===== config.mk =====
export PLATFORM = asap7
export DESIGN_NAME = mem_port_arbiter
export DESIGN_NICKNAME = d
export VERILOG_FILES = /design/src/rtl/mem_port_arbiter.sv
export SDC_FILE = /design/constraint.sdc
export NUM_CORES = 1
export LEC_CHECK = 0
export BUFFER_PORTS_ARGS = -buffer_cell BUFx2_ASAP7_75t_R
export CORE_ASPECT_RATIO = 1.75
export CORE_MARGIN = 1.5
export CORE_UTILIZATION = 30
export CORNER = TC
export DETAILED_ROUTE_END_ITERATION = 8
export PLACE_DENSITY_LB_ADDON = 0.05
export SLEW_MARGIN = 10
export SYNTH_ARGS = -nofsm -noshare
export SYNTH_HDL_FRONTEND = slang
export SYNTH_SLANG_ARGS = --single-unit

===== constraint.sdc =====
# times in ps, capacitances in fF
create_clock -name clk -period 295 [get_ports clk]
set_clock_uncertainty 20 [all_clocks]
set_input_delay 0 -clock clk [delete_from_list [all_inputs] [get_ports clk]]
set_output_delay 0 -clock clk [all_outputs]
set_load 10 [all_outputs]

===== src/rtl/mem_port_arbiter.sv =====
// mem_port_arbiter: shares one external memory port between instruction fetch
// and load/store. Each access is a registered req/ack handshake with a
// variable-latency memory, guarded by a wait-cycle watchdog that aborts the
// access and raises a sticky error flag.
// Optional build macro: MEM_ARB_STARVE_GUARD_EN (periodically forces a fetch
// grant while data requests keep winning).
module mem_port_arbiter #(
    parameter int TIMEOUT_CYCLES = 16,
    parameter int STARVE_LIMIT   = 4
) (
    input  logic        clk,
    input  logic        reset,
    input  logic        if_req,
    input  logic [31:0] if_addr,
    output logic        if_ready,
    output logic [31:0] if_rdata,
    input  logic        dp_req,
    input  logic        dp_we,
    input  logic [31:0] dp_addr,
    input  logic [31:0] dp_wdata,
    output logic        dp_ready,
    output logic [31:0] dp_rdata,
    output logic        mem_req,
    output logic        mem_we,
    output logic [31:0] mem_addr,
    output logic [31:0] mem_wdata,
    input  logic [31:0] mem_rdata,
    input  logic        mem_ack,
    output logic        busy,
    output logic        err
);

    typedef enum logic [2:0] {
        S_IDLE,
        S_BUSY_I,
        S_BUSY_D,
        S_RESP_I,
        S_RESP_D
    } state_t;

    // Last wait-counter value before the watchdog fires.
    localparam logic [7:0]  TO_LAST = 8'(TIMEOUT_CYCLES - 1);
    // Aborted fetches return a NOP so the pipeline stays well-formed.
    localparam logic [31:0] NOP_INSN = 32'h0000_0013;

    state_t      r_state;
    state_t      w_state_next;
    logic [7:0]  r_wait_cnt;
    logic        r_mem_req;
    logic        r_mem_we;
    logic [31:0] r_mem_addr;
    logic [31:0] r_mem_wdata;
    logic [31:0] r_if_rdata;
    logic [31:0] r_dp_rdata;
    logic        r_err;

    logic        w_grant_i;
    logic        w_grant_d;
    logic        w_ack;
    logic        w_timeout;
    logic        w_force_fetch;
    logic        w_unused;

    // Address bit 31 is replaced by the requester tag, so the inputs' bit 31 is dropped.
    assign w_unused = ^{if_addr[31], dp_addr[31], 32'(STARVE_LIMIT)};

`ifdef MEM_ARB_STARVE_GUARD_EN
    logic [2:0] r_starve_cnt;

    assign w_force_fetch = if_req && (r_starve_cnt == 3'(STARVE_LIMIT));

    // Count back-to-back data grants that left a fetch waiting.
    always_ff @(posedge clk) begin
        if (reset) begin
            r_starve_cnt <= 3'd0;
        end else if (w_grant_i) begin
            r_starve_cnt <= 3'd0;
        end else if (w_grant_d) begin
            r_starve_cnt <= if_req ? r_starve_cnt + 3'd1 : 3'd0;
        end
    end
`else
    assign w_force_fetch = 1'b0;
`endif

    // Ack is only meaningful while the strobe is out.
    assign w_ack = r_mem_req && mem_ack;

    // State register.
    always_ff @(posedge clk) begin
        if (reset) begin
            r_state <= S_IDLE;
        end else begin
            r_state <= w_state_next;
        end
    end

    // Next-state, grant decision and completion/abort detection.
    always_comb begin
        w_state_next = r_state;
        w_grant_i    = 1'b0;
        w_grant_d    = 1'b0;
        w_timeout    = 1'b0;
        case (r_state)
            S_IDLE: begin
                if (w_force_fetch) begin
                    w_grant_i    = 1'b1;
                    w_state_next = S_BUSY_I;
                end else if (dp_req) begin
                    w_grant_d    = 1'b1;
                    w_state_next = S_BUSY_D;
                end else if (if_req) begin
                    w_grant_i    = 1'b1;
                    w_state_next = S_BUSY_I;
                end
            end
            S_BUSY_I, S_BUSY_D: begin
                // An ack in the expiry cycle still completes normally.
                if (w_ack || r_wait_cnt == TO_LAST) begin
                    w_timeout    = !w_ack;
                    w_state_next = (r_state == S_BUSY_I) ? S_RESP_I : S_RESP_D;
                end
            end
            default: begin
                w_state_next = S_IDLE;
            end
        endcase
    end

    // Memory-side registers, wait counter, returned data and sticky error.
    always_ff @(posedge clk) begin
        if (reset) begin
            r_wait_cnt  <= 8'd0;
            r_mem_req   <= 1'b0;
            r_mem_we    <= 1'b0;
            r_mem_addr  <= 32'd0;
            r_mem_wdata <= 32'd0;
            r_if_rdata  <= 32'd0;
            r_dp_rdata  <= 32'd0;
            r_err       <= 1'b0;
        end else if (w_grant_d) begin
            r_wait_cnt  <= 8'd0;
            r_mem_req   <= 1'b1;
            r_mem_we    <= dp_we;
            r_mem_addr  <= {1'b1, dp_addr[30:0]};
            r_mem_wdata <= dp_wdata;
        end else if (w_grant_i) begin
            r_wait_cnt  <= 8'd0;
            r_mem_req   <= 1'b1;
            r_mem_we    <= 1'b0;
            r_mem_addr  <= {1'b0, if_addr[30:0]};
            r_mem_wdata <= 32'd0;
        end else if (r_state == S_BUSY_I || r_state == S_BUSY_D) begin
            if (w_ack) begin
                r_mem_req <= 1'b0;
                if (r_state == S_BUSY_I) begin
                    r_if_rdata <= mem_rdata;
                end else begin
                    r_dp_rdata <= r_mem_we ? 32'd0 : mem_rdata;
                end
            end else if (w_timeout) begin
                r_mem_req <= 1'b0;
                r_err     <= 1'b1;
                if (r_state == S_BUSY_I) begin
                    r_if_rdata <= NOP_INSN;
                end else begin
                    r_dp_rdata <= 32'd0;
                end
            end else begin
                r_wait_cnt <= r_wait_cnt + 8'd1;
            end
        end
    end

    assign if_ready  = (r_state == S_RESP_I);
    assign dp_ready  = (r_state == S_RESP_D);
    assign busy      = (r_state != S_IDLE);
    assign if_rdata  = r_if_rdata;
    assign dp_rdata  = r_dp_rdata;
    assign mem_req   = r_mem_req;
    assign mem_we    = r_mem_we;
    assign mem_addr  = r_mem_addr;
    assign mem_wdata = r_mem_wdata;
    assign err       = r_err;

endmodule


==> run_results.csv, run 1 <==
group,metric,value,unit
timing,setup_viol_count_final,0,
worst_setup_path,cp_max_fo,36,
logic_synthesis,synth_cell_types,37,
route,drc,0,
status,violated_checks,"negative hold slack",
route,route.m4.wl,352,um
route,route.vias.total,9521,
timing,layout_worst_path_cycle_share,0.986,
clocking,cts_root_buf,"BUFx8_ASAP7_75t_R",
worst_setup_path,crit_path_cell_trace,"AND4x1, BUFx6f, NAND2x1, OA211x2, AOI211x1",
status,outcome,"complete, but fails checks",
layout,final_core_utilization,0.521,
layout,final_cells,1631,
timing,post-route-worst-setup-slack,3.99,ps
route,detail_route.vias_per_cell,5.84,
placed_design,gp_congestion,0.536,
floorplanning,fp-row-count,85,
layout,fin_nets,1584,
logic_synthesis,synthArstFlopShare,0,
global_routing,number_of_global_route_vias_before_repair,7901,
floorplanning,coreArea,302,um2
placed_design,preCtsSetupSlack,7.59,ps
worst_setup_path,worst_ep_required_time,334,ps
logic_synthesis,synthesis.instances,697,
placed_design,port_buffers,265,
logic_synthesis,syn-cell-area,91.6,um2
floorplanning,ioPinCount,268,
route,routed_wirelength,3090,um
floorplanning,design.die.area,423,um2
hold_path,path_type_of_the_worst_min_delay_path,"input pin to register",
floorplanning,die-height,26.1,um
worst_setup_path,worstSetupEndpointType,"register",
worst_setup_path,timing.critical_path.max_delay_family,"flip-flops",
logic_synthesis,post-synth-top-area-fraction,0.452,
pwr,peak_supply_drop,5.17,mV
timing,period_minus_slack,291,ps
layout,fillCellCount,1578,
timing,timing.hold.ws,-51.8,ps
global_routing,grt_first_pass_wirelength,4260,um
route,m3RoutedLength,1480,um
route,detail_route.wirelength.m2,1130,um
floorplanning,initial_core_utilization,0.303,
timing,timing_max_transition_violations_final,0,
route,drt_iter0_markers,133,
layout,antenna_cells_inserted,0,
timing,measured_slew_at_the_worst_slew_check_pin,138,ps
worst_setup_path,cpPeakStageDelay,71,ps
clocking,cts_num_sinks,142,
route,drt_first_pass_iters,4,
placed_design,place_hpwl,1990,um
pwr,leakagePower,146,nW
layout,drive_gt1_frac,0.626,
worst_setup_path,critical_path_arrival,330,ps
pwr,cellPowerDensity,13800,nW/um2
pwr,power_consumption,2.18,mW
clocking,cts.reportedPaths.clkPinSlew,12,ps
worst_setup_path,timing.critical_path.buf_inv,1,
worst_setup_path,crit_slowest_cell,"DFFHQNx1_ASAP7_75t_R",
clocking,num_cts_buffers,17,
logic_synthesis,synth.cells.most_frequent,"INVx1_ASAP7_75t_R (176), DFFHQNx1_ASAP7_75t_R (142), AO32x1_ASAP7_75t_R (64)",
layout,multiInputGateArea,37.3,um2
route,top_sig_layer,"M5",
flow_run,timing.max_cap.violations,0,
logic_synthesis,most_common_cell_in_the_synthesized_netlist,"INVx1_ASAP7_75t_R",
global_routing,grtUsageTotal,0.0804,
route,drt.antenna.violating_nets,0,
logic_synthesis,postSynthRegisterBits,142,
clocking,worst_skew_pair.late_latency,81,ps
global_routing,grt.overflow.total,0,
timing,hold_violations,31,
layout,seq_area,41.4,um2
worst_setup_path,worstSetupPathType,"register to register",
timing,fmaxAchievable,3.44,GHz
logic_synthesis,yosysWarningCount,1,
layout,area.growth.synth_to_final,72.0,%
placed_design,place_inst,1099,
logic_synthesis,synth.yosys.seq_area_share,0.452,
clocking,cts_tree,"built",
worst_setup_path,critical_path.startpoint_type,"register",
clocking,cts_max_level,4,
logic_synthesis,mappedNetlistNets,831,
global_routing,grt_max_degree,100,
logic_synthesis,synthesis.area_per_instance,0.131,um2
logic_synthesis,synth_top_flop_cell,"DFFHQNx1_ASAP7_75t_R",
timing,worst_slew_margin_rel,0.569,
timing,unrepaired_setup_endpoints_after_global_routing,"yes",
logic_synthesis,netlist_top_cells_area,"DFFHQNx1_ASAP7_75t_R (45%), INVx1_ASAP7_75t_R (8.4%), AO32x1_ASAP7_75t_R (8.1%), AOI211x1_ASAP7_75t_R (6.1%), AOI21x1_ASAP7_75t_R (4.5%)",
logic_synthesis,most_area_hungry_cell_type_in_the_yosys_netlist,"DFFHQNx1_ASAP7_75t_R",
clocking,max-clock-path-buffers,2,
route,route.detailed.wl_per_inst,1.89,um
floorplanning,die_x,16.2,um
## tightest hold or removal path: stages
cell and delay [ps]:
BUFx2_ASAP7_75t_R 16, NAND2x1_ASAP7_75t_R 10, OA211x2_ASAP7_75t_R 23, AOI211x1_ASAP7_75t_R 10
## cells by family after synthesis
| kind of cell | count (synthesis) | synth area share |
|---|---|---|
| and+or+nand+nor | 103 | 0.110 |
| xor gates and xnor gates | 1 | 0.00191 |
| DFF | 142 | 0.452 |
| buffers and inverters | 235 | 0.142 |
| AOI/OAI and AO/OA | 216 | 0.294 |
## registers in the layout, summed over array words and instances, names as in the netlist
name / cells
mem_req: 1
if_rdata: 32
err: 1
mem_addr: 32
r_state: 3
mem_wdata: 32
r_wait_cnt: 8
dp_rdata: 32
mem_we: 1
## metal layers
| metal | up-vias | track usage |
|---|---|---|
| M7 | - | 0 |
| M6 | 0 | 0 |
| M5 | 0 | 0.0284 |
| M4 | 117 | 0.0423 |
| M3 | 526 | 0.158 |
| M2 | 4986 | 0.165 |
| M1 | 3892 | - |
## through the flow
step / TNS, ps / cell area (um2)
floorplan: 0 / 91.6
global placement: 0 / 114
detailed placement: 0 / 114
CTS: 0 / 137
global route: -29.6 / 158
finish: 0 / 158
## path summary, 6_finish.rpt
| check | start | endpoint | slack [ps] | depth (start not counted) |
|---|---|---|---|---|
| worst max-delay path | r_state[1] | mem_addr[15] | 4 | 5 |
| worst min-delay path | dp_addr[1] | mem_addr[1] | -52 | 4 |
| worst max register to register | r_state[1] | mem_addr[15] | 4 | 5 |
| worst min register to register | mem_addr[2] | mem_addr[2] | 38 | 1 |
## placed cells by master (no fill, tap or decap), types with 10 or more instances in the layout
| master | count |
|---|---|
| BUFx16f_ASAP7_75t_R | 16 |
| NAND2x1_ASAP7_75t_R | 32 |
| BUFx3_ASAP7_75t_R | 15 |
| OA211x2_ASAP7_75t_R | 33 |
| BUFx2_ASAP7_75t_R | 767 |
| AOI211x1_ASAP7_75t_R | 32 |
| OA21x2_ASAP7_75t_R | 37 |
| AND3x1_ASAP7_75t_R | 11 |
| DFFHQNx1_ASAP7_75t_R | 141 |
| AO32x1_ASAP7_75t_R | 63 |
| AND4x1_ASAP7_75t_R | 36 |
| AOI21x1_ASAP7_75t_R | 35 |
| INVx1_ASAP7_75t_R | 175 |
| BUFx6f_ASAP7_75t_R | 10 |
## cell type report
type | instances | area share
Timing Repair Buffer | 792 | 0.373
Inverter | 177 | 0.0495
Multi-Input combinational cell | 320 | 0.237
Tap cell | 170 | 0.0315
Sequential cell | 142 | 0.263
Clock buffer | 24 | 0.0428
Clock inverter | 6 | 0.00333
## report_power, final
part           switching [mW]  leakage, nW  internal (mW)
Sequential             0.0320         31.6          0.667
Combinational           0.447          104          0.279
Clock                   0.265         11.2          0.492
## repair_timing
action	CTS	global route
setup buffers	0	1
hold buffers	228	273
hold endpoints to repair	142	126
resized for setup	0	2
setup endpoints to repair	0	27
No activity file was read; power rests on OpenSTA's default activity.
==> run 2, diff against run 1 <==
- CORE_UTILIZATION: 30 -> 45
- MAX_ROUTING_LAYER: not set -> M5
- RECOVER_POWER: not set -> 25
==> run 2 against run 1 <==
Against the previous run:
- the flow still finishes with violations (negative hold slack)
- worst hold slack worse by 7.3 ps
- clock power down 19%
- non-clock buffer count down 15
- sequential power about the same
- flip-flop and latch count unchanged
- first-iteration DRC count up 77%
- sequential share of layout area up 0.62 points
- highest routed layer unchanged
- largest power group is now combinational logic
==> run_results.csv, run 2 (synthesis gave the netlist of run 1 again) <==
group,metric,value,unit
status,outcome,"complete, but fails checks",
status,violated_checks,"negative hold slack",
pwr,leakagePower,142,nW
timing,layout_worst_path_cycle_share,0.988,
layout,fin_nets,1569,
worst_setup_path,crit_path_cell_trace,"NOR3x2, AO32x2, NAND2x2, AO32x1",
floorplanning,fp-row-count,69,
route,m3RoutedLength,1640,um
route,route.detailed.wl_per_inst,2.06,um
timing,hold_violations,34,
clocking,max-clock-path-buffers,2,
clocking,cts.reportedPaths.clkPinSlew,15,ps
clocking,num_cts_buffers,17,
worst_setup_path,cpPeakStageDelay,74,ps
timing,timing.hold.ws,-59.1,ps
worst_setup_path,critical_path_arrival,341,ps
floorplanning,coreArea,200,um2
placed_design,port_buffers,265,
floorplanning,ioPinCount,268,
floorplanning,die_x,13.8,um
worst_setup_path,timing.critical_path.from,"r_wait_cnt[2]",
layout,mostFrequentLayoutCell,"BUFx2_ASAP7_75t_R",
route,drt_first_pass_iters,4,
global_routing,grt_max_degree,61,
worst_setup_path,critical_path.startpoint_type,"register",
layout,drive_gt1_frac,0.624,
route,detail_route.wirelength.m2,1030,um
clocking,cts_tree,"built",
worst_setup_path,crit_slowest_cell,"DFFHQNx1_ASAP7_75t_R",
pwr,peak_supply_drop,7.62,mV
timing,setup_viol_count_final,0,
worst_setup_path,worst-r2r-cell-count,4,
timing,fmaxAchievable,3.43,GHz
layout,area.growth.synth_to_final,68.0,%
route,drc,0,
worst_setup_path,reg2reg_setup_slack,4,ps
clocking,cts_num_sinks,142,
route,detail_route.vias_per_cell,6.34,
clocking,cts_max_level,4,
worst_setup_path,worst_setup_path_endpoint,"if_rdata[5]",
floorplanning,die-height,21.9,um
hold_path,hold_depth,4,
route,route.m4.wl,417,um
global_routing,grt.overflow.total,0,
worst_setup_path,worst_ep_required_time,345,ps
timing,worst_slew_margin_rel,0.576,
layout,antenna_cells_inserted,0,
worst_setup_path,worstSetupEndpointType,"register",
global_routing,grtUsageTotal,0.136,
timing,measured_slew_at_the_worst_slew_check_pin,136,ps
worst_setup_path,regToRegStartpoint,"r_wait_cnt[2]",
route,route.vias.total,10100,
pwr,cellPowerDensity,13200,nW/um2
placed_design,place_hpwl,1840,um
route,top_sig_layer,"M5",
route,drt_iter0_markers,236,
layout,fillCellCount,849,
global_routing,number_of_global_route_vias_before_repair,8160,
flow_run,timing.max_cap.violations,0,
layout,mostFrequentLayoutCells,"BUFx2_ASAP7_75t_R (754), INVx1_ASAP7_75t_R (175), DFFHQNx1_ASAP7_75t_R (141)",
route,drt.antenna.violating_nets,0,
clocking,worst_skew_pair.late_latency,84,ps
hold_path,timing.hold.worst.start,"dp_addr[2]",
pwr,power_consumption,2.03,mW
clocking,cts_root_buf,"BUFx4_ASAP7_75t_R",
worst_setup_path,cp_max_fo,32,
global_routing,grt_first_pass_wirelength,4110,um
floorplanning,initial_core_utilization,0.458,
worst_setup_path,timing.rr.end,"if_rdata[5]",
placed_design,place_inst,1065,
timing,period_minus_slack,291,ps
layout,final_core_utilization,0.769,
worst_setup_path,worstSetupPathType,"register to register",
hold_path,path_type_of_the_worst_min_delay_path,"input pin to register",
floorplanning,design.die.area,302,um2
route,routed_wirelength,3270,um
timing,timing_max_transition_violations_final,0,
layout,final_cells,1586,
placed_design,gp_congestion,0.634,
-- run 2: worst max-delay path, delay by kind of cell, from the launching register on --
kind | cells | cell delay, ps
AO/OA/AOI/OAI | 2 | 88
flip-flops | 1 | 74
AND/OR/NAND/NOR | 2 | 83
-- run 2: how the worst min path moves through the flow --
stage	to	slack (ps)
after CTS	if_rdata[1]	-75
after global routing	mem_addr[2]	-64
after global placement	if_rdata[18]	5
after detailed placement	if_rdata[6]	6
after floorplan	if_rdata[10]	-13
final	mem_addr[2]	-59
-- run 2: timing repair --
item	CTS	global route
setup buffers	0	0
gates resized for setup	1	3
gates cloned	0	1
hold buffers	222	266
setup endpoints to repair	1	23
hold endpoints to repair	142	128
-- run 2: report_power, final --
group	leakage [nW]	switching (mW)	internal [mW]
Clock	8.58	0.227	0.388
Sequential	31.6	0.0346	0.664
Combinational	101	0.447	0.270
-- run 2: per-stage QoR --
stage / setup TNS, ps / cell area, um2 / worst slack (ps)
2_1_floorplan: 0 / 91.6 / 22.6
3_3_place_gp: 0 / 112 / 16.8
3_5_place_dp: 0 / 112 / 14.4
5_1_grt: -3.49 / 154 / -1.48
4_1_cts: 0 / 134 / 1.45
6_report: 0 / 154 / 3.66
-- run 2: area by class of cell --
| class | instances | area (um2) | area share |
|---|---|---|---|
| clock buffers | 28 | 5.50 | 0.0357 |
| clock inverters | 4 | 0.350 | 0.00227 |
| inverters | 177 | 7.80 | 0.0507 |
| multi-input cells | 320 | 37.3 | 0.242 |
| flip-flops and latches | 142 | 41.4 | 0.269 |
| well taps | 138 | 4.02 | 0.0261 |
| repair buffers | 777 | 57.5 | 0.374 |
-- run 2: metal layers --
metal | global-route usage | up-vias
M1 | - | 3864
M6 | - | 0
M4 | 0.0527 | 159
M7 | - | -
M3 | 0.211 | 870
M2 | 0.204 | 5163
M5 | 0.0428 | 0
==> run 3, diff against run 2 <==
- HOLD_SLACK_MARGIN: not set -> 12.0
==> run 3 against run 2 <==
Against the previous run:
- the run still ends with negative hold slack unresolved
- critical endpoint is now mem_addr[27]
- worst setup slack better by 3.8 ps
- register-to-register slack better by 4 ps
- cell count is 0.13% higher
==> run_results.csv, run 3 (synthesis gave the netlist of run 1 again) <==
group,metric,value,unit
status,outcome,"complete, but fails checks",
status,violated_checks,"negative hold slack",
global_routing,grt_first_pass_wirelength,4120,um
global_routing,grt.overflow.total,0,
floorplanning,die_x,13.8,um
layout,fillCellCount,839,
timing,unrepaired_setup_endpoints_after_global_routing,"no",
route,route.vias.total,9959,
timing,post-route-worst-setup-slack,7.45,ps
global_routing,number_of_global_route_vias_before_repair,8235,
layout,mostFrequentLayoutCells,"BUFx2_ASAP7_75t_R (756), INVx1_ASAP7_75t_R (175), DFFHQNx1_ASAP7_75t_R (141)",
clocking,cts.repair_timing.setup_buffer_count,0,
route,detail_route.vias_per_cell,6.27,
layout,mostFrequentLayoutCell,"BUFx2_ASAP7_75t_R",
timing,measured_slew_at_the_worst_slew_check_pin,137,ps
layout,fin_nets,1571,
floorplanning,coreArea,200,um2
floorplanning,design.die.area,302,um2
timing,setup_viol_count_final,0,
layout,seq_area,41.4,um2
clocking,cts_root_buf,"BUFx4_ASAP7_75t_R",
clocking,cts_num_sinks,142,
timing,fmaxAchievable,3.48,GHz
clocking,cts.reportedPaths.clkPinSlew,15,ps
layout,antenna_cells_inserted,0,
clocking,worst_skew_pair.late_latency,85,ps
route,drt_iter0_markers,223,
timing,timing.hold.ws,-58.9,ps
placed_design,preCtsSetupSlack,14.4,ps
pwr,peak_supply_drop,7.61,mV
route,drt.antenna.violating_nets,0,
placed_design,place_hpwl,1840,um
pwr,power_consumption,2.03,mW
route,drc,0,
floorplanning,ioPinCount,268,
pwr,cellPowerDensity,13200,nW/um2
clocking,num_cts_buffers,17,
clocking,cts_max_level,4,
route,route.detailed.wl_per_inst,2.04,um
floorplanning,initial_core_utilization,0.458,
worst_setup_path,cp_max_fo,33,
timing,worst_slew_margin_rel,0.572,
layout,area.growth.synth_to_final,68.2,%
global_routing,grtUsageTotal,0.136,
timing,layout_worst_path_cycle_share,0.975,
worst_setup_path,worst_ep_required_time,339,ps
global_routing,grt_max_degree,61,
flow_run,timing.max_cap.violations,0,
worst_setup_path,critical_path.startpoint_type,"register",
worst_setup_path,worstSetupPathType,"register to register",
layout,multiInputGateArea,37.3,um2
worst_setup_path,critical_path_arrival,331,ps
timing,hold_violations,50,
pwr,leakagePower,142,nW
hold_path,path_type_of_the_worst_min_delay_path,"input pin to register",
timing,timing_max_transition_violations_final,0,
placed_design,gp_congestion,0.634,
floorplanning,fp-row-count,69,
route,routed_wirelength,3240,um
floorplanning,die-height,21.9,um
route,drt_first_pass_iters,4,
placed_design,port_buffers,265,
timing,totalNegativeSetupSlack,0,ps
clocking,cts_tree,"built",
layout,drive_gt1_frac,0.624,
layout,final_core_utilization,0.770,
clocking,max-clock-path-buffers,2,
timing,period_minus_slack,288,ps
worst_setup_path,worstSetupEndpointType,"register",
[run 3: layout make-up]
cell class,count,area share
repair buffers,779,0.374
clock inverters,4,0.00227
multi-input cells,320,0.242
clock buffers,28,0.0357
flip-flops and latches,142,0.269
inverters,177,0.0506
well taps,138,0.0261
[run 3: stage by stage]
step                      cells  instance area (um2)
final                      1588                  154
after global routing       1588                  154
after CTS                  1319                  134
after detailed placement   1065                  112
after global placement     1065                  112
after floorplan             697                 91.6
[run 3: final timing paths]
path / from / to / slack [ps] / cells past startpoint
worst min register to register: mem_addr[29] / mem_addr[29] / 38 / 1
worst min-delay path: dp_addr[2] / mem_addr[2] / -59 / 4
worst max register to register: r_state[2] / mem_addr[27] / 7 / 5
worst max-delay path: r_state[2] / mem_addr[27] / 7 / 5
[run 3: power by group]
| group | leakage (nW) | total [mW] | switching, mW | internal, mW |
|---|---|---|---|---|
| combinational | 101 | 0.715 | 0.446 | 0.269 |
| sequential | 31.6 | 0.699 | 0.0343 | 0.664 |
| clock | 8.58 | 0.616 | 0.228 | 0.388 |
[run 3: repair_timing]
action | CTS | global route
gates resized for setup | 1 | 3
endpoints found under the hold margin | 142 | 140
hold buffers | 222 | 268
gates cloned | 0 | 1
setup endpoints to repair | 1 | 24
[run 3: per-layer routing]
layer  share of wire  up-vias  routed length (um)  global-route usage
M7                 0        -                   0                   -
M5             0.053        0                 172              0.0433
M2              0.32     5124                1030               0.202
M1                 -     3867                   -                   -
M4              0.12      148                 385              0.0526
M6                 0        0                   0                   -
M3              0.51      820                1650               0.213
[run 3: critical path, stage by stage, from the launching register on]
cell                  delay (ps)
DFFHQNx1_ASAP7_75t_R          75
AND4x1_ASAP7_75t_R            52
BUFx6f_ASAP7_75t_R            36
NAND2x1_ASAP7_75t_R           14
OA211x2_ASAP7_75t_R           41
AOI211x1_ASAP7_75t_R          15
